File: config.mk
export PLATFORM = asap7
export DESIGN_NAME = riscv_trace_capture_flat
export DESIGN_NICKNAME = d
export VERILOG_FILES = /design/src/rtl/riscv_trace_capture_if.sv /design/src/rtl/riscv_trace_capture.sv /design/src/flat_wrapper.sv
export SDC_FILE = /design/constraint.sdc
export NUM_CORES = 1
export LEC_CHECK = 0
export BUFFER_PORTS_ARGS = -buffer_cell BUFx4_ASAP7_75t_R
export CAP_MARGIN = 20
export CORE_ASPECT_RATIO = 1.4
export CORE_MARGIN = 3
export CORE_UTILIZATION = 63
export CORNER = TC
export CTS_BUF_LIST = BUFx8_ASAP7_75t_R BUFx16f_ASAP7_75t_R
export DETAILED_ROUTE_END_ITERATION = 10
export PLACE_DENSITY = 0.83
export SETUP_SLACK_MARGIN = 2.0
export SLEW_MARGIN = 20
export SYNTH_ARGS = -nofsm -noshare
export SYNTH_HDL_FRONTEND = slang
export SYNTH_SLANG_ARGS = --single-unit
File: constraint.sdc
# times in ps, capacitances in fF
create_clock -name clk -period 692 [get_ports clk]
set_input_delay 69.2 -clock clk [delete_from_list [all_inputs] [get_ports clk]]
set_output_delay 69.2 -clock clk [all_outputs]
set_load 0.5 [all_outputs]
File: src/rtl/riscv_trace_capture_if.sv
// Trace sample bus and valid/ready drain port of riscv_trace_capture.
// TRACE_TIMESTAMP_EN adds a 16-bit timestamp prefix to rd_data (56 -> 72 bits).
interface riscv_trace_capture_if;
`ifdef TRACE_TIMESTAMP_EN
    localparam int ENTRY_W = 72;
`else
    localparam int ENTRY_W = 56;
`endif

    logic               cap_en;
    logic [31:0]        wb_data;
    logic [6:0]         opcode_in;
    logic [1:0]         aluop_in;
    logic [6:0]         funct7_in;
    logic [2:0]         funct3_in;
    logic [4:0]         operation_in;
    logic               rd_ready;
    logic               rd_valid;
    logic [ENTRY_W-1:0] rd_data;

    modport master (
        output cap_en, wb_data, opcode_in, aluop_in, funct7_in, funct3_in, operation_in, rd_ready,
        input  rd_valid, rd_data
    );

    modport slave (
        input  cap_en, wb_data, opcode_in, aluop_in, funct7_in, funct3_in, operation_in, rd_ready,
        output rd_valid, rd_data
    );
endinterface

File: src/rtl/riscv_trace_capture.sv
// Circular trace buffer for the core's debug outputs: capture, opcode trigger, post window, drain.
// Optional TRACE_TIMESTAMP_EN prepends a 16-bit cycle stamp; rd_data carries all captured fields.
module riscv_trace_capture #(
    parameter int DEPTH        = 16,
    parameter int POST_SAMPLES = 4
) (
    input  logic                     clk,
    input  logic                     reset,
    input  logic                     arm,
    input  logic                     clear,
    input  logic [6:0]               trig_opcode,
    input  logic                     trig_force,
    riscv_trace_capture_if.slave     trc,
    output logic [1:0]               state_o,
    output logic [$clog2(DEPTH):0]   count_o,
    output logic                     wrapped_o
);
    localparam int AW     = $clog2(DEPTH);
    localparam int DATA_W = 56;
`ifdef TRACE_TIMESTAMP_EN
    localparam int ENTRY_W = DATA_W + 16;
`else
    localparam int ENTRY_W = DATA_W;
`endif
    localparam logic [AW:0]   FULL      = (AW+1)'(DEPTH);
    localparam logic [AW-1:0] POST_INIT = AW'(POST_SAMPLES);

    typedef enum logic [1:0] {
        IDLE  = 2'd0,
        ARMED = 2'd1,
        POST  = 2'd2,
        DONE  = 2'd3
    } state_e;

    state_e             state_q, state_d;
    logic [AW-1:0]      wr_ptr_q, wr_ptr_d;
    logic [AW-1:0]      post_cnt_q, post_cnt_d;
    logic [AW:0]        count_q, count_d;
    logic               wrapped_q, wrapped_d;
    logic               wr_en;
    logic               trigger;
    logic               restart;
    logic               rd_fire;
    logic [AW-1:0]      rd_ptr;
    logic [DATA_W-1:0]  sample;
    logic [ENTRY_W-1:0] entry;
    logic [ENTRY_W-1:0] mem [DEPTH];

    assign sample = {trc.wb_data, trc.opcode_in, trc.aluop_in,
                     trc.funct7_in, trc.funct3_in, trc.operation_in};

`ifdef TRACE_TIMESTAMP_EN
    logic [15:0] ts_q, ts_d;
    assign entry = {ts_q, sample};
`else
    assign entry = sample;
`endif

    assign trigger = trc.cap_en & (trig_force | (trc.opcode_in == trig_opcode));
    assign restart = arm & (state_q != DONE);
    // Oldest unread entry sits count entries behind the write pointer.
    assign rd_ptr       = wr_ptr_q - count_q[AW-1:0];
    assign trc.rd_valid = (state_q == DONE) && (count_q != '0);
    assign trc.rd_data  = trc.rd_valid ? mem[rd_ptr] : '0;
    assign rd_fire      = trc.rd_valid & trc.rd_ready;

    // NOTE: every always_comb output gets a default first so no path can infer a latch.
    always_comb begin
        state_d    = state_q;
        wr_ptr_d   = wr_ptr_q;
        count_d    = count_q;
        post_cnt_d = post_cnt_q;
        wrapped_d  = wrapped_q;
        wr_en      = 1'b0;

        if (clear) begin
            state_d    = IDLE;
            wr_ptr_d   = '0;
            count_d    = '0;
            post_cnt_d = '0;
            wrapped_d  = 1'b0;
        end else if (restart) begin
            state_d    = ARMED;
            wr_ptr_d   = '0;
            count_d    = '0;
            post_cnt_d = '0;
            wrapped_d  = 1'b0;
        end else begin
            unique case (state_q)
                ARMED: begin
                    if (trc.cap_en) begin
                        wr_en = 1'b1;
                        if (trigger) begin
                            if (POST_SAMPLES == 0) begin
                                state_d = DONE;
                            end else begin
                                state_d    = POST;
                                post_cnt_d = POST_INIT;
                            end
                        end
                    end
                end
                POST: begin
                    if (trc.cap_en) begin
                        wr_en      = 1'b1;
                        post_cnt_d = post_cnt_q - 1'b1;
                        if (post_cnt_q == AW'(1)) state_d = DONE;
                    end
                end
                DONE: begin
                    if (rd_fire) begin
                        count_d = count_q - 1'b1;
                        if (count_q == (AW+1)'(1)) state_d = IDLE;
                    end
                end
                default: ;
            endcase

            if (wr_en) begin
                wr_ptr_d = wr_ptr_q + 1'b1;
                if (count_q == FULL) wrapped_d = 1'b1;
                else                 count_d   = count_q + 1'b1;
            end
        end
    end

`ifdef TRACE_TIMESTAMP_EN
    assign ts_d = (clear || restart) ? 16'h0000 : ts_q + 16'h0001;
`endif

    // NOTE: state registers use non-blocking assignments so all flops update together.
    always_ff @(posedge clk) begin
        if (reset) begin
            state_q    <= IDLE;
            wr_ptr_q   <= '0;
            count_q    <= '0;
            post_cnt_q <= '0;
            wrapped_q  <= 1'b0;
`ifdef TRACE_TIMESTAMP_EN
            ts_q       <= '0;
`endif
        end else begin
            state_q    <= state_d;
            wr_ptr_q   <= wr_ptr_d;
            count_q    <= count_d;
            post_cnt_q <= post_cnt_d;
            wrapped_q  <= wrapped_d;
`ifdef TRACE_TIMESTAMP_EN
            ts_q       <= ts_d;
`endif
        end
    end

    // NOTE: storage is not reset; rd_valid/count gate every read so stale contents never escape.
    always_ff @(posedge clk) begin
        if (wr_en) mem[wr_ptr_q] <= entry;
    end

    assign state_o   = state_q;
    assign count_o   = count_q;
    assign wrapped_o = wrapped_q;
endmodule
File: src/flat_wrapper.sv
// flat-port wrapper written by rule: the top's interface ports become plain ports
module riscv_trace_capture_flat 
#(
    parameter int DEPTH        = 16,
    parameter int POST_SAMPLES = 4
)
  (clk, reset, arm, clear, trig_opcode, trig_force, state_o, count_o, wrapped_o, trc_cap_en, trc_wb_data, trc_opcode_in, trc_aluop_in, trc_funct7_in, trc_funct3_in, trc_operation_in, trc_rd_ready, trc_rd_valid, trc_rd_data);
  riscv_trace_capture_if trc_i ();
  input  logic clk;
  input  logic reset;
  input  logic arm;
  input  logic clear;
  input  logic [6:0] trig_opcode;
  input  logic trig_force;
  output logic [1:0] state_o;
  output logic [$clog2(DEPTH):0] count_o;
  output logic wrapped_o;
  input wire logic [$bits(trc_i.cap_en)-1:0] trc_cap_en;
  input wire logic [$bits(trc_i.wb_data)-1:0] trc_wb_data;
  input wire logic [$bits(trc_i.opcode_in)-1:0] trc_opcode_in;
  input wire logic [$bits(trc_i.aluop_in)-1:0] trc_aluop_in;
  input wire logic [$bits(trc_i.funct7_in)-1:0] trc_funct7_in;
  input wire logic [$bits(trc_i.funct3_in)-1:0] trc_funct3_in;
  input wire logic [$bits(trc_i.operation_in)-1:0] trc_operation_in;
  input wire logic [$bits(trc_i.rd_ready)-1:0] trc_rd_ready;
  output wire logic [$bits(trc_i.rd_valid)-1:0] trc_rd_valid;
  output wire logic [$bits(trc_i.rd_data)-1:0] trc_rd_data;
  assign trc_i.cap_en = trc_cap_en;
  assign trc_i.wb_data = trc_wb_data;
  assign trc_i.opcode_in = trc_opcode_in;
  assign trc_i.aluop_in = trc_aluop_in;
  assign trc_i.funct7_in = trc_funct7_in;
  assign trc_i.funct3_in = trc_funct3_in;
  assign trc_i.operation_in = trc_operation_in;
  assign trc_i.rd_ready = trc_rd_ready;
  assign trc_rd_valid = trc_i.rd_valid;
  assign trc_rd_data = trc_i.rd_data;
  riscv_trace_capture #(.DEPTH(DEPTH), .POST_SAMPLES(POST_SAMPLES)) u_core (.clk(clk), .reset(reset), .arm(arm), .clear(clear), .trig_opcode(trig_opcode), .trig_force(trig_force), .trc(trc_i), .state_o(state_o), .count_o(count_o), .wrapped_o(wrapped_o));
endmodule
# Word-level counts from Yosys, hierarchy flattened
# Memory sizes are Yosys's and may differ from the RTL's.
# Index checks and enable logic that the tools add are counted.
# totals
register_bits	16
ram_bits	896
input_bits	70
output_inout_bits	65
elab_cells	73
n_memories	1
# op_classes
n_addsub	5
eq_ne	20
mux	25
n_bitwise	4
reduce_logical	12
# mem_list
memory	words	word_bits	read_ports	rd_ports_with_merged_regs	wr	line_no	text
u_core.mem	16	56	1	0	1	riscv_trace_capture.sv:47	logic [ENTRY_W-1:0] mem [DEPTH];
# op_table
operator	n
$mux 56	1
$mux 5	4
$reduce_and 7->1	2
$mux 2	6
$mux 4	3
$mux 1	9
$ne 3x1->1 const B	3
$ne 3x2->1 const B	3
$ne 2x2->1 const B	4
$pmux 4 s2	1
$eq 7x7->1	1
$ne 2x1->1 const B	3
$pmux 2 s3	1
$add 5x1->5 const B	1
$eq 5x1->1 const B	1
$eq 5x5->1 const B	1
$reduce_bool 5->1	1
$sub 5x1->5 const B	1
$add 4x1->4 const B	1
$eq 2x2->1 const B	2
$eq 4x1->1 const B	1
$reduce_and 4->1	1
$reduce_bool 4->1	1
$reduce_or 2->1	2
other kinds (10)	12

# Depth between registers and ports, before layout
# Gate-level depths: netlist (run 1).
# depth
ltp_word	9
ltp_mapped	12
ltp_nobuf	9

# Least setup slack after synthesis (run 1)
# OpenSTA, ideal clock, no wires.
# synth_path
path_kind	register to output
startpoint	register u_core.count_q[0] (netlist: u_core.count_o[0])
endpoint	output trc_rd_data[19]
arrival_ps	372.8
t_required_ps	622.8
setup_slack_ps	250.0
stages_incl_launch_ff	13
n_path_buf	3
cell_sequence	DFFHQNx1 BUFx3 INVx1 NAND2x1 FAx1 FAx1 XNOR2x2 XNOR2x2 NOR3x1 BUFx2 BUFx2 OA31x2 AO22x2
# synth_between
elab_chain_len	3
elab_cells_between_ends	5
cone_classes	1 x add/sub; 1 x mux; 2 x reduce/logical; 1 x memory
# synth_rtl
element	line_no	text
from (decl)	riscv_trace_capture.sv:38	logic [AW:0] count_q, count_d;
from (signal assigned)	riscv_trace_capture.sv:145	count_q <= count_d;
$sub 4x4->4 or $reduce_bool 5->1 (tied branches)	riscv_trace_capture.sv:62, riscv_trace_capture.sv:63	
$mem_v2 16x56 or $logic_and 1x1->1 (tied branches)	--	
$mux 56 *	riscv_trace_capture.sv:64	assign trc.rd_data = trc.rd_valid ? mem[rd_ptr] : '0;
to (decl)	flat_wrapper.sv:27	output wire logic [$bits(trc_i.rd_data)-1:0] trc_rd_data;
# Every way passes the cells marked *; elsewhere a longest branch is shown, timed or not.

# Final worst setup path (run 1)
# layout_path
startpoint	register u_core.count_q[0] (netlist: u_core.count_o[0])
endpoint	output trc_rd_data[53]
# The elaborated chain is that of the path after synthesis.

==> results of run 1 <==
timing repair:
item | CTS | global route
pin swaps | 1 | 7
setup buffers | 1 | 1
hold buffers | 6 | 11
setup endpoints to repair | 51 | 33
hold endpoints to repair | 15 | 25
resized for setup | 2 | 4
flip-flops by register name (all words and copies together) (netlist names):
register,count
u_core.post_cnt_q,4
u_core.wr_ptr_q,4
u_core.state_o,2
u_core.mem,896
u_core.count_o,5
u_core.wrapped_o,1
synthesized netlist by cell type, drive strengths merged:
cell type  count
DFFHQN       912
AO21         677
NOR2         575
NAND2        456
BUF          450
AND2         341
INV          247
OA21         232
OA211        228
AOI211       224
OR3          126
OA31         112
AO22          56
XNOR2         14
AND3          10
AND5           9
OR4            9
XOR2           9
AND4           6
AOI21          4
NOR3           3
OR2            3
OR5            3
FA             2
OAI21          2
AO211          1
AO31           1
AO32           1
AO33           1
OAI22          1
power by group through the flow:
| stage | clock network [uW] | logic (uW) | registers [uW] |
|---|---|---|---|
| after floorplan | 0 | 154 | 1700 |
| after global placement | 0 | 178 | 1700 |
| after detailed placement | 0 | 179 | 1700 |
| after CTS | 1070 | 181 | 1650 |
| after global routing | 1110 | 191 | 1650 |
| final | 1060 | 183 | 1650 |
worst max-delay path by stage:
stage                       to  cells after the start  slack, ps               from
2_1_floorplan  trc_rd_data[19]                     12        250  u_core.count_o[0]
3_3_place_gp   trc_rd_data[18]                     11        111  u_core.count_o[0]
3_5_place_dp   trc_rd_data[18]                      8        101  u_core.count_o[0]
4_1_cts        trc_rd_data[55]                     11         12  u_core.count_o[0]
5_1_grt         trc_rd_data[8]                     10          9  u_core.count_o[0]
6_report       trc_rd_data[53]                     10         15  u_core.count_o[0]
logic make-up after synthesis:
family	count (synthesis)	synth area share, %
AO/OA/AOI/OAI	1540	28.6
flip-flops	912	41.4
AND/OR/NAND/NOR	1541	21.3
buffers and inverters	697	8.04
XOR/XNOR	23	0.579
adder cells (fa/ha/maj)	2	0.0636
layout make-up:
cell class,instances,share of cell area [%]
clock inverter,27,0.318
inverter,247,1.66
timing repair buffer,225,3.79
multi-input combinational,3106,49.5
tap,346,1.54
sequential,912,40.6
clock buffer,57,2.55
per-layer routing:
layer  global-route usage, %  vias up  share of wire (%)
M6                         0        0                  0
M4                      2.14      178                 11
M5                      1.76        0                2.3
M1                         -    15500                  -
M7                         0        -                  0
M3                      21.7     2164                 49
M2                      25.0    22400                 37
stage by stage:
step                util (%)  setup slack, ps  area [um2]  power [uW]
floorplan                  -              250         642        1850
global placement        63.1              111         634        1880
detailed placement      63.1              101         634        1880
CTS                     65.0             12.2         653        2900
global route            65.2             8.55         655        2950
finish                  65.2             14.7         655        2890
==> run_summary.xml, run 1 <==
<?xml version="1.0" encoding="UTF-8"?>
<metrics>
  <group name="clock_network">
    <metric name="clockBufferDepth" unit="">3</metric>
    <metric name="clock_buffer_count_from_cts" unit="">45</metric>
    <metric name="cts_root_buffer" unit="">BUFx8_ASAP7_75t_R</metric>
    <metric name="worstSkewPairLatency" unit="ps">104</metric>
    <metric name="tritoncts_num_sinks" unit="">912</metric>
    <metric name="clock_slew_seen_by_the_registers_of_the_worst_setup_and_hold_paths" unit="ps">24</metric>
    <metric name="htree_levels" unit="">2</metric>
    <metric name="tritoncts" unit="">done</metric>
  </group>
  <group name="critical_path">
    <metric name="setup.worst_path.start_class" unit="">flop</metric>
    <metric name="critPathKind" unit="">flop to output port</metric>
    <metric name="crit_path_end_kind" unit="">output port</metric>
    <metric name="r2r_slack" unit="ps">213</metric>
    <metric name="cp_cell_sequence" unit="">INVx2, NAND2x1, FAx1, BUFx3, BUFx10, BUFx24, OA211x2, OR3x1, AO22x2, BUFx4</metric>
    <metric name="critical_path.reg2reg.endpoint" unit="">u_core.mem[10][54]</metric>
    <metric name="max_stage_delay" unit="ps">78</metric>
    <metric name="critical_path_peak_fanout" unit="">91</metric>
    <metric name="cp.buffers_inverters" unit="">5</metric>
    <metric name="crit_family" unit="">buffers and inverters</metric>
    <metric name="crit_slowest_cell" unit="">DFFHQNx2_ASAP7_75t_R</metric>
    <metric name="reg2reg_depth" unit="">6</metric>
    <metric name="timing.rr.start" unit="">u_core.state_o[1]</metric>
    <metric name="critical_path_arrival" unit="ps">608</metric>
    <metric name="cp_data_required_time" unit="ps">623</metric>
  </group>
  <group name="detailed_routing">
    <metric name="route.final.wire_length" unit="um">13000</metric>
    <metric name="route.layer.m2.wl" unit="um">4830</metric>
    <metric name="dr_wl_m4" unit="um">1450</metric>
    <metric name="detailedRoute.firstPassIterationCount" unit="">6</metric>
    <metric name="via_per_inst" unit="">8.19</metric>
    <metric name="total_via_count_in_the_routed_design" unit="">40300</metric>
    <metric name="drc_errors" unit="">0</metric>
    <metric name="drt.antenna.violating_nets" unit="">0</metric>
    <metric name="avgRoutedWirePerCell" unit="um">2.64</metric>
    <metric name="drt_iter0_drc" unit="">1032</metric>
    <metric name="m3_length" unit="um">6430</metric>
  </group>
  <group name="power_and_ir_drop">
    <metric name="seq_power_share" unit="%">56.9</metric>
    <metric name="power_switching" unit="uW">658</metric>
    <metric name="max-vdd-ir-drop" unit="mV">4.56</metric>
    <metric name="combinational_share_of_power" unit="%">6.3</metric>
    <metric name="p_clk_share" unit="%">36.8</metric>
    <metric name="power.static_leakage" unit="uW">0.632</metric>
    <metric name="power_dens_cells" unit="nW/um2">4420</metric>
    <metric name="p_int" unit="uW">2240</metric>
    <metric name="power_switching_share" unit="%">22.7</metric>
  </group>
  <group name="floorplanning">
    <metric name="core_region_area" unit="um2">1000</metric>
    <metric name="height_of_the_die" unit="um">43.8</metric>
    <metric name="ioPinCount" unit="">135</metric>
    <metric name="die_area" unit="um2">1440</metric>
    <metric name="floorplan.initialDensity" unit="%">63.9</metric>
    <metric name="rows" unit="">138</metric>
    <metric name="floorplan.die.width" unit="um">33.0</metric>
  </group>
  <group name="sta">
    <metric name="setup_viol" unit="">0</metric>
    <metric name="timing_max_transition_violations_final" unit="">0</metric>
    <metric name="worst_clock_skew" unit="ps">11.4</metric>
    <metric name="worst_slew_pin_slew" unit="ps">238</metric>
    <metric name="final_period_demand_of_the_worst_path" unit="ps">677</metric>
    <metric name="relSlewSlack" unit="%">25.7</metric>
    <metric name="max_clock_freq" unit="MHz">1480</metric>
    <metric name="rsz0062_at_grt" unit="">false</metric>
    <metric name="finalHoldViolCount" unit="">0</metric>
    <metric name="fin_setup_tns" unit="ps">0</metric>
    <metric name="whs" unit="ps">5.60</metric>
    <metric name="post-route-period-util" unit="%">97.9</metric>
  </group>
  <group name="final_layout">
    <metric name="finalNonFillerCells" unit="">4920</metric>
    <metric name="antenna_cells_inserted" unit="">0</metric>
    <metric name="combined_area_of_the_multi_input_logic_cells" unit="um2">324</metric>
    <metric name="nets" unit="">4609</metric>
    <metric name="drive_gt1_share" unit="%">29.2</metric>
    <metric name="final_common_cell" unit="">DFFHQNx1_ASAP7_75t_R</metric>
    <metric name="area_occupied_by_registers" unit="um2">266</metric>
    <metric name="fill_cells" unit="">4985</metric>
    <metric name="flow.area_growth_from_synthesis" unit="%">2.02</metric>
    <metric name="most-common-layout-cells" unit="">DFFHQNx1_ASAP7_75t_R (910), AO21x1_ASAP7_75t_R (637), NOR2x1_ASAP7_75t_R (573), NAND2x1_ASAP7_75t_R (456), AND2x2_ASAP7_75t_R (340)</metric>
  </group>
  <group name="synthesis">
    <metric name="yosys.area.top_type" unit="">DFFHQNx1_ASAP7_75t_R</metric>
    <metric name="ys_warn_count" unit="">1</metric>
    <metric name="synth_nets" unit="">4787</metric>
    <metric name="synth_top_area_share" unit="%">41.4</metric>
    <metric name="synth-seq-area-share" unit="%">41.4</metric>
    <metric name="synth.cell_area" unit="um2">642</metric>
    <metric name="ys_ff_latch" unit="">912</metric>
    <metric name="syn_avg_cell_area" unit="um2">0.136</metric>
    <metric name="netlist_top_cells_area" unit="">DFFHQNx1_ASAP7_75t_R (41%), AO21x1_ASAP7_75t_R (8.7%), NOR2x1_ASAP7_75t_R (7.8%)</metric>
    <metric name="ys_types" unit="">42</metric>
    <metric name="synth_cells" unit="">4715</metric>
  </group>
  <group name="min_path">
    <metric name="worst_min_delay_path_startpoint" unit="">trc_wb_data[9]</metric>
    <metric name="min_delay_worst_endpoint" unit="">u_core.mem[14][33]</metric>
    <metric name="hold_path_depth" unit="">2</metric>
    <metric name="min_path_type" unit="">primary input to flop</metric>
  </group>
  <group name="placement">
    <metric name="cell_count_after_placement" unit="">4815</metric>
    <metric name="globalplace.congestion" unit="">0.559</metric>
    <metric name="buffer_ports.inserted" unit="">134</metric>
    <metric name="dp_hpwl" unit="um">7340</metric>
  </group>
  <group name="outcome">
    <metric name="status" unit="">finished clean</metric>
  </group>
  <group name="grt">
    <metric name="first_global_vias" unit="">36100</metric>
    <metric name="grtUsageTotal" unit="%">10.4</metric>
    <metric name="pin_count_of_the_biggest_net_entering_global_routing" unit="">137</metric>
    <metric name="grt_pass1_wl" unit="um">19700</metric>
    <metric name="globalRoute.totalOverflow" unit="">0</metric>
  </group>
  <group name="job">
    <metric name="max_cap_violations" unit="">0</metric>
  </group>
</metrics>
Power figures use the tool's default switching activity.
==> run 2: changes to the inputs <==
Settings changed: REMOVE_ABC_BUFFERS set to 1.
==> run 2 against run 1 <==
Against the previous run: via count is 0.40% lower; sequential power hardly changed; combinational power hardly changed; global-route usage is 0.19 points lower; die area stayed put; setup slack better by 16 ps; first-iteration DRC count is 9.4% lower; power hardly changed; core utilization is 0.070 points higher; non-clock buffer count is 1 higher; clock skew is 1.1 ps higher; critical path type unchanged; largest cell class unchanged; highest routed layer unchanged.
==> run_summary.xml, run 2 (synthesis results as in run 1) <==
<?xml version="1.0" encoding="UTF-8"?>
<metrics>
  <group name="outcome">
    <metric name="status" unit="">finished clean</metric>
  </group>
  <group name="critical_path">
    <metric name="critical_path_arrival" unit="ps">592</metric>
    <metric name="crit_family" unit="">buffers and inverters</metric>
    <metric name="crit_path_end_kind" unit="">output port</metric>
    <metric name="critPathKind" unit="">flop to output port</metric>
    <metric name="crit_path_frequent_cell" unit="">BUFx6f_ASAP7_75t_R</metric>
    <metric name="r2r_slack" unit="ps">217</metric>
    <metric name="setup.worst_path.start_class" unit="">flop</metric>
    <metric name="cp_cell_sequence" unit="">INVx1, NAND2x1, FAx1, BUFx6f, BUFx6f, OA211x2, OR3x1, AO22x2, BUFx4</metric>
    <metric name="cp_data_required_time" unit="ps">623</metric>
    <metric name="max_stage_delay" unit="ps">78</metric>
    <metric name="critical_path_peak_fanout" unit="">60</metric>
    <metric name="cp.buffers_inverters" unit="">4</metric>
    <metric name="crit_slowest_cell" unit="">DFFHQNx1_ASAP7_75t_R</metric>
  </group>
  <group name="final_layout">
    <metric name="largest_reg_flops" unit="">896</metric>
    <metric name="finalNonFillerCells" unit="">4918</metric>
    <metric name="post-route-cell-area" unit="um2">656</metric>
    <metric name="flow.area_growth_from_synthesis" unit="%">2.13</metric>
    <metric name="nets" unit="">4610</metric>
    <metric name="antenna_cells_inserted" unit="">0</metric>
    <metric name="max_flop_register" unit="">u_core.mem</metric>
    <metric name="fill_cells" unit="">5008</metric>
    <metric name="most-common-layout-cells" unit="">DFFHQNx1_ASAP7_75t_R (912), AO21x1_ASAP7_75t_R (637), NOR2x1_ASAP7_75t_R (573), NAND2x1_ASAP7_75t_R (456), AND2x2_ASAP7_75t_R (340)</metric>
    <metric name="final_common_cell" unit="">DFFHQNx1_ASAP7_75t_R</metric>
    <metric name="drive_gt1_share" unit="%">29.2</metric>
  </group>
  <group name="clock_network">
    <metric name="cts_root_buffer" unit="">BUFx8_ASAP7_75t_R</metric>
    <metric name="tritoncts" unit="">done</metric>
    <metric name="worstSkewPairLatency" unit="ps">104</metric>
    <metric name="htree_levels" unit="">2</metric>
    <metric name="clockBufferDepth" unit="">3</metric>
    <metric name="clock_slew_seen_by_the_registers_of_the_worst_setup_and_hold_paths" unit="ps">22</metric>
    <metric name="clock_buffer_count_from_cts" unit="">45</metric>
    <metric name="tritoncts_num_sinks" unit="">912</metric>
  </group>
  <group name="power_and_ir_drop">
    <metric name="power_dens_cells" unit="nW/um2">4420</metric>
    <metric name="power.static_leakage" unit="uW">0.634</metric>
    <metric name="max-vdd-ir-drop" unit="mV">4.79</metric>
  </group>
  <group name="grt">
    <metric name="grt_pass1_wl" unit="um">19500</metric>
    <metric name="globalRoute.totalOverflow" unit="">0</metric>
    <metric name="grtUsageTotal" unit="%">10.3</metric>
    <metric name="pin_count_of_the_biggest_net_entering_global_routing" unit="">113</metric>
    <metric name="first_global_vias" unit="">35900</metric>
  </group>
  <group name="placement">
    <metric name="post-place-ws" unit="ps">103</metric>
    <metric name="buffer_ports.inserted" unit="">134</metric>
    <metric name="globalplace.congestion" unit="">0.559</metric>
    <metric name="dp_hpwl" unit="um">6960</metric>
    <metric name="placed_area" unit="um2">634</metric>
    <metric name="cell_count_after_placement" unit="">4814</metric>
  </group>
  <group name="floorplanning">
    <metric name="floorplan.die.width" unit="um">33.0</metric>
    <metric name="floorplan.initialDensity" unit="%">63.9</metric>
    <metric name="ioPinCount" unit="">135</metric>
    <metric name="core_region_area" unit="um2">1000</metric>
    <metric name="height_of_the_die" unit="um">43.8</metric>
    <metric name="rows" unit="">138</metric>
    <metric name="die_area" unit="um2">1440</metric>
  </group>
  <group name="detailed_routing">
    <metric name="drt.antenna.violating_nets" unit="">0</metric>
    <metric name="drt_iter0_drc" unit="">935</metric>
    <metric name="avgRoutedWirePerCell" unit="um">2.59</metric>
    <metric name="detailedRoute.firstPassIterationCount" unit="">4</metric>
    <metric name="total_via_count_in_the_routed_design" unit="">40100</metric>
    <metric name="via_per_inst" unit="">8.16</metric>
    <metric name="route.final.wire_length" unit="um">12800</metric>
    <metric name="drc_errors" unit="">0</metric>
  </group>
  <group name="sta">
    <metric name="relSlewSlack" unit="%">9.56</metric>
    <metric name="final_critical_path_setup_slack" unit="ps">30.5</metric>
    <metric name="timing_max_transition_violations_final" unit="">0</metric>
    <metric name="finalHoldViolCount" unit="">0</metric>
    <metric name="worst_slew_pin_slew" unit="ps">289</metric>
    <metric name="post-route-period-util" unit="%">95.6</metric>
    <metric name="setup_viol" unit="">0</metric>
    <metric name="whs" unit="ps">6.92</metric>
    <metric name="max_clock_freq" unit="MHz">1510</metric>
    <metric name="worst_clock_skew" unit="ps">12.5</metric>
    <metric name="rsz0062_at_grt" unit="">false</metric>
    <metric name="final_period_demand_of_the_worst_path" unit="ps">661</metric>
  </group>
  <group name="min_path">
    <metric name="min_path_type" unit="">primary input to flop</metric>
  </group>
  <group name="job">
    <metric name="max_cap_violations" unit="">0</metric>
  </group>
</metrics>
==> run 2: cell types whose count changed in the layout (fill, tap and decap cells not counted), sizes merged <==
cell,delta
BUF,-1
INV,-1
==> run 2: final timing paths <==
check	start	to	cells after the start
worst max register to register	u_core.state_o[0]	u_core.mem[4][44]	6
worst min register to register	u_core.mem[8][13]	u_core.mem[8][13]	2
worst min-delay path	trc_funct3_in[0]	u_core.mem[10][5]	2
worst max-delay path	u_core.count_o[0]	trc_rd_data[40]	9
==> run 2: layout make-up <==
type / instances / area (um2) / share of cell area [%]
multi-input combinational: 3106 / 324 / 49.5
sequential: 912 / 266 / 40.6
timing repair buffer: 226 / 25.6 / 3.90
clock buffer: 55 / 16.5 / 2.51
inverter: 247 / 10.9 / 1.66
tap: 346 / 10.1 / 1.54
clock inverter: 26 / 2.25 / 0.343
==> run 2: per-stage QoR <==
| stage | utilization [%] | power, uW | TNS (ps) |
|---|---|---|---|
| 6_report | 65.3 | 2900 | 0 |
| 5_1_grt | 65.3 | 2950 | 0 |
| 4_1_cts | 65.2 | 2900 | 0 |
| 3_5_place_dp | 63.2 | 1880 | 0 |
| 3_3_place_gp | 63.2 | 1880 | 0 |
| 2_1_floorplan | - | 1860 | -358002 |
==> run 2: layer usage <==
| metal | vias to the layer above | part of all wire, % | wire length, um | global-route usage [%] |
|---|---|---|---|---|
| M7 | - | 0 | 0 | 0 |
| M6 | 0 | 0 | 0 | 0 |
| M5 | 0 | 1.6 | 207 | 1.31 |
| M4 | 134 | 11 | 1410 | 2.15 |
| M3 | 2164 | 49 | 6290 | 21.3 |
| M2 | 22300 | 38 | 4840 | 24.8 |
| M1 | 15500 | - | - | - |
==> run 2: power breakdown <==
group	internal, uW	switching, uW	leakage [uW]
registers	1620	31.2	0.198
clock network	520	546	0.0282
logic	98.1	84.1	0.408
==> run 2: what timing repair did <==
action	4_1_cts	5_1_grt
hold endpoints to repair	94	2
hold buffers	18	1
endpoints found under the setup margin	13	32
setup buffers	2	0
pin swaps	1	0
gates resized for setup	0	1
==> run 3: changes to the inputs <==
Settings changed: BUFFER_PORTS_ARGS -buffer_cell BUFx4_ASAP7_75t_R to -buffer_cell BUFx3_ASAP7_75t_R, GPL_TIMING_DRIVEN set to 0.
==> run 3 against run 2 <==
Against the previous run: sequential share of layout area shrank 2.7 points; flip-flop and latch count is the same; largest power group unchanged; combinational power rose by 5%; clock power hardly changed; highest routed layer is now M6; routed wire length rose by 6.7%; power increased by 0.51%; clock-buffer cell count rose by 1; global-route usage up 0.71 points; clock skew down 1.0 ps.
==> run_summary.xml, run 3 (synthesis results as in run 1) <==
<?xml version="1.0" encoding="UTF-8"?>
<metrics>
  <group name="detailed_routing">
    <metric name="via_per_inst" unit="">8.10</metric>
    <metric name="drt.antenna.violating_nets" unit="">0</metric>
    <metric name="drc_errors" unit="">0</metric>
    <metric name="detailedRoute.firstPassIterationCount" unit="">5</metric>
    <metric name="avgRoutedWirePerCell" unit="um">2.60</metric>
    <metric name="total_via_count_in_the_routed_design" unit="">42400</metric>
    <metric name="route.final.wire_length" unit="um">13600</metric>
    <metric name="drt_iter0_drc" unit="">906</metric>
  </group>
  <group name="final_layout">
    <metric name="nets" unit="">4924</metric>
    <metric name="fill_cells" unit="">4562</metric>
    <metric name="flow.area_growth_from_synthesis" unit="%">9.32</metric>
    <metric name="largest_reg_flops" unit="">896</metric>
    <metric name="most-common-layout-cells" unit="">DFFHQNx1_ASAP7_75t_R (908), AO21x1_ASAP7_75t_R (637), NOR2x1_ASAP7_75t_R (573), NAND2x1_ASAP7_75t_R (455), AND2x2_ASAP7_75t_R (341)</metric>
    <metric name="final_common_cell" unit="">DFFHQNx1_ASAP7_75t_R</metric>
    <metric name="drive_gt1_share" unit="%">33.8</metric>
    <metric name="antenna_cells_inserted" unit="">0</metric>
    <metric name="max_flop_register" unit="">u_core.mem</metric>
  </group>
  <group name="critical_path">
    <metric name="crit_family" unit="">buffers and inverters</metric>
    <metric name="setup.worst_path.start_class" unit="">flop</metric>
    <metric name="cp_cell_sequence" unit="">INVx3, NAND2x2, FAx1, FAx1, BUFx3, BUFx2, BUFx6f, BUFx6f, INVx8, BUFx24, BUFx24, OR3x1, AO22x2, BUFx3</metric>
    <metric name="cp_data_required_time" unit="ps">623</metric>
    <metric name="critPathKind" unit="">flop to output port</metric>
    <metric name="crit_slowest_cell" unit="">DFFHQNx2_ASAP7_75t_R</metric>
    <metric name="max_stage_delay" unit="ps">67</metric>
    <metric name="critical_path_arrival" unit="ps">604</metric>
    <metric name="r2r_slack" unit="ps">209</metric>
    <metric name="crit_path_end_kind" unit="">output port</metric>
    <metric name="critical_path_peak_fanout" unit="">39</metric>
    <metric name="cp.buffers_inverters" unit="">9</metric>
  </group>
  <group name="sta">
    <metric name="setup_viol" unit="">0</metric>
    <metric name="timing_max_transition_violations_final" unit="">0</metric>
    <metric name="final_critical_path_setup_slack" unit="ps">18.6</metric>
    <metric name="worst_clock_skew" unit="ps">11.5</metric>
    <metric name="post-route-period-util" unit="%">97.3</metric>
    <metric name="rsz0062_at_grt" unit="">true</metric>
    <metric name="final_period_demand_of_the_worst_path" unit="ps">673</metric>
    <metric name="whs" unit="ps">8.49</metric>
    <metric name="worst_slew_pin_slew" unit="ps">133</metric>
    <metric name="max_clock_freq" unit="MHz">1480</metric>
    <metric name="finalHoldViolCount" unit="">0</metric>
    <metric name="relSlewSlack" unit="%">58.5</metric>
  </group>
  <group name="floorplanning">
    <metric name="floorplan.initialDensity" unit="%">63.9</metric>
    <metric name="height_of_the_die" unit="um">43.8</metric>
    <metric name="core_region_area" unit="um2">1000</metric>
    <metric name="rows" unit="">138</metric>
    <metric name="ioPinCount" unit="">135</metric>
    <metric name="die_area" unit="um2">1440</metric>
    <metric name="floorplan.die.width" unit="um">33.0</metric>
  </group>
  <group name="placement">
    <metric name="globalplace.congestion" unit="">0.540</metric>
    <metric name="post-place-ws" unit="ps">-127</metric>
    <metric name="dp_hpwl" unit="um">9500</metric>
    <metric name="buffer_ports.inserted" unit="">134</metric>
  </group>
  <group name="clock_network">
    <metric name="worstSkewPairLatency" unit="ps">102</metric>
    <metric name="tritoncts" unit="">done</metric>
    <metric name="clock_buffer_count_from_cts" unit="">45</metric>
    <metric name="tritoncts_num_sinks" unit="">912</metric>
    <metric name="cts_root_buffer" unit="">BUFx8_ASAP7_75t_R</metric>
    <metric name="htree_levels" unit="">2</metric>
    <metric name="clockBufferDepth" unit="">3</metric>
    <metric name="clock_slew_seen_by_the_registers_of_the_worst_setup_and_hold_paths" unit="ps">20</metric>
  </group>
  <group name="grt">
    <metric name="grt_pass1_wl" unit="um">20800</metric>
    <metric name="pin_count_of_the_biggest_net_entering_global_routing" unit="">40</metric>
    <metric name="first_global_vias" unit="">38900</metric>
    <metric name="globalRoute.totalOverflow" unit="">0</metric>
    <metric name="grtUsageTotal" unit="%">11.0</metric>
  </group>
  <group name="power_and_ir_drop">
    <metric name="power_dens_cells" unit="nW/um2">4150</metric>
    <metric name="power" unit="uW">2910</metric>
    <metric name="power.static_leakage" unit="uW">0.761</metric>
    <metric name="max-vdd-ir-drop" unit="mV">4.89</metric>
  </group>
  <group name="job">
    <metric name="max_cap_violations" unit="">0</metric>
  </group>
  <group name="min_path">
    <metric name="min_path_type" unit="">primary input to flop</metric>
  </group>
  <group name="outcome">
    <metric name="status" unit="">finished clean</metric>
  </group>
</metrics>
## run 3: report_power, final
part	switching [uW]	leakage (uW)	total, uW	internal, uW
Clock	546	0.0283	1070	524
Combinational	87.2	0.535	192	105
Sequential	31.8	0.198	1650	1620
## run 3: path summary, 6_finish.rpt
kind,cells after the start,start,endpoint
max,14,u_core.count_o[0],trc_rd_data[31]
min,3,trc_cap_en,u_core.wr_ptr_q[0]
max reg2reg,10,u_core.state_o[1],u_core.mem[13][54]
min reg2reg,2,u_core.mem[0][49],u_core.mem[0][49]
## run 3: repair_timing
action,4_1_cts,5_1_grt
pin swaps,3,7
setup endpoints to repair,56,29
hold buffers,57,0
endpoints found under the hold margin,682,0
gates cloned,3,0
setup buffers,8,3
gates resized for setup,44,14
## run 3: layout make-up
type	count	area (um2)	share of cell area, %
repair buffers	539	71.5	10.2
flip-flops and latches	912	266	37.9
repair inverters	1	0.0875	0.0125
clock inverters	27	2.00	0.285
clock buffers	56	16.7	2.37
multi-input cells	3106	324	46.2
inverters	247	11.0	1.56
well taps	346	10.1	1.44
## run 3: worst reg2reg max path: stages (launching register included)
cell and delay (ps):
DFFHQNx1_ASAP7_75t_R 89, XNOR2x1_ASAP7_75t_R 40, OR3x1_ASAP7_75t_R 57, OR4x1_ASAP7_75t_R 82
BUFx6f_ASAP7_75t_R 42, BUFx6f_ASAP7_75t_R 26, BUFx6f_ASAP7_75t_R 24, BUFx6f_ASAP7_75t_R 27
BUFx6f_ASAP7_75t_R 33, NAND2x1_ASAP7_75t_R 20, OA21x2_ASAP7_75t_R 23
## run 3: metal layers
layer	wire length [um]	vias to the layer above	global-route usage, %
M7	0	-	0
M6	4	0	0
M5	295	2	1.68
M4	1670	222	2.26
M3	6780	2651	23.1
M2	4870	23400	26.0
M1	-	16100	-
## run 3: stage by stage
step	utilization (%)	setup TNS, ps	area (um2)	instances
final	69.9	0	702	5234
after global routing	69.9	-23.1	702	5234
after CTS	69.9	0	701	5238
after detailed placement	67.5	-1709	677	5103
after global placement	62.0	-498630	623	4745
after floorplan	-	-358002	601	4265
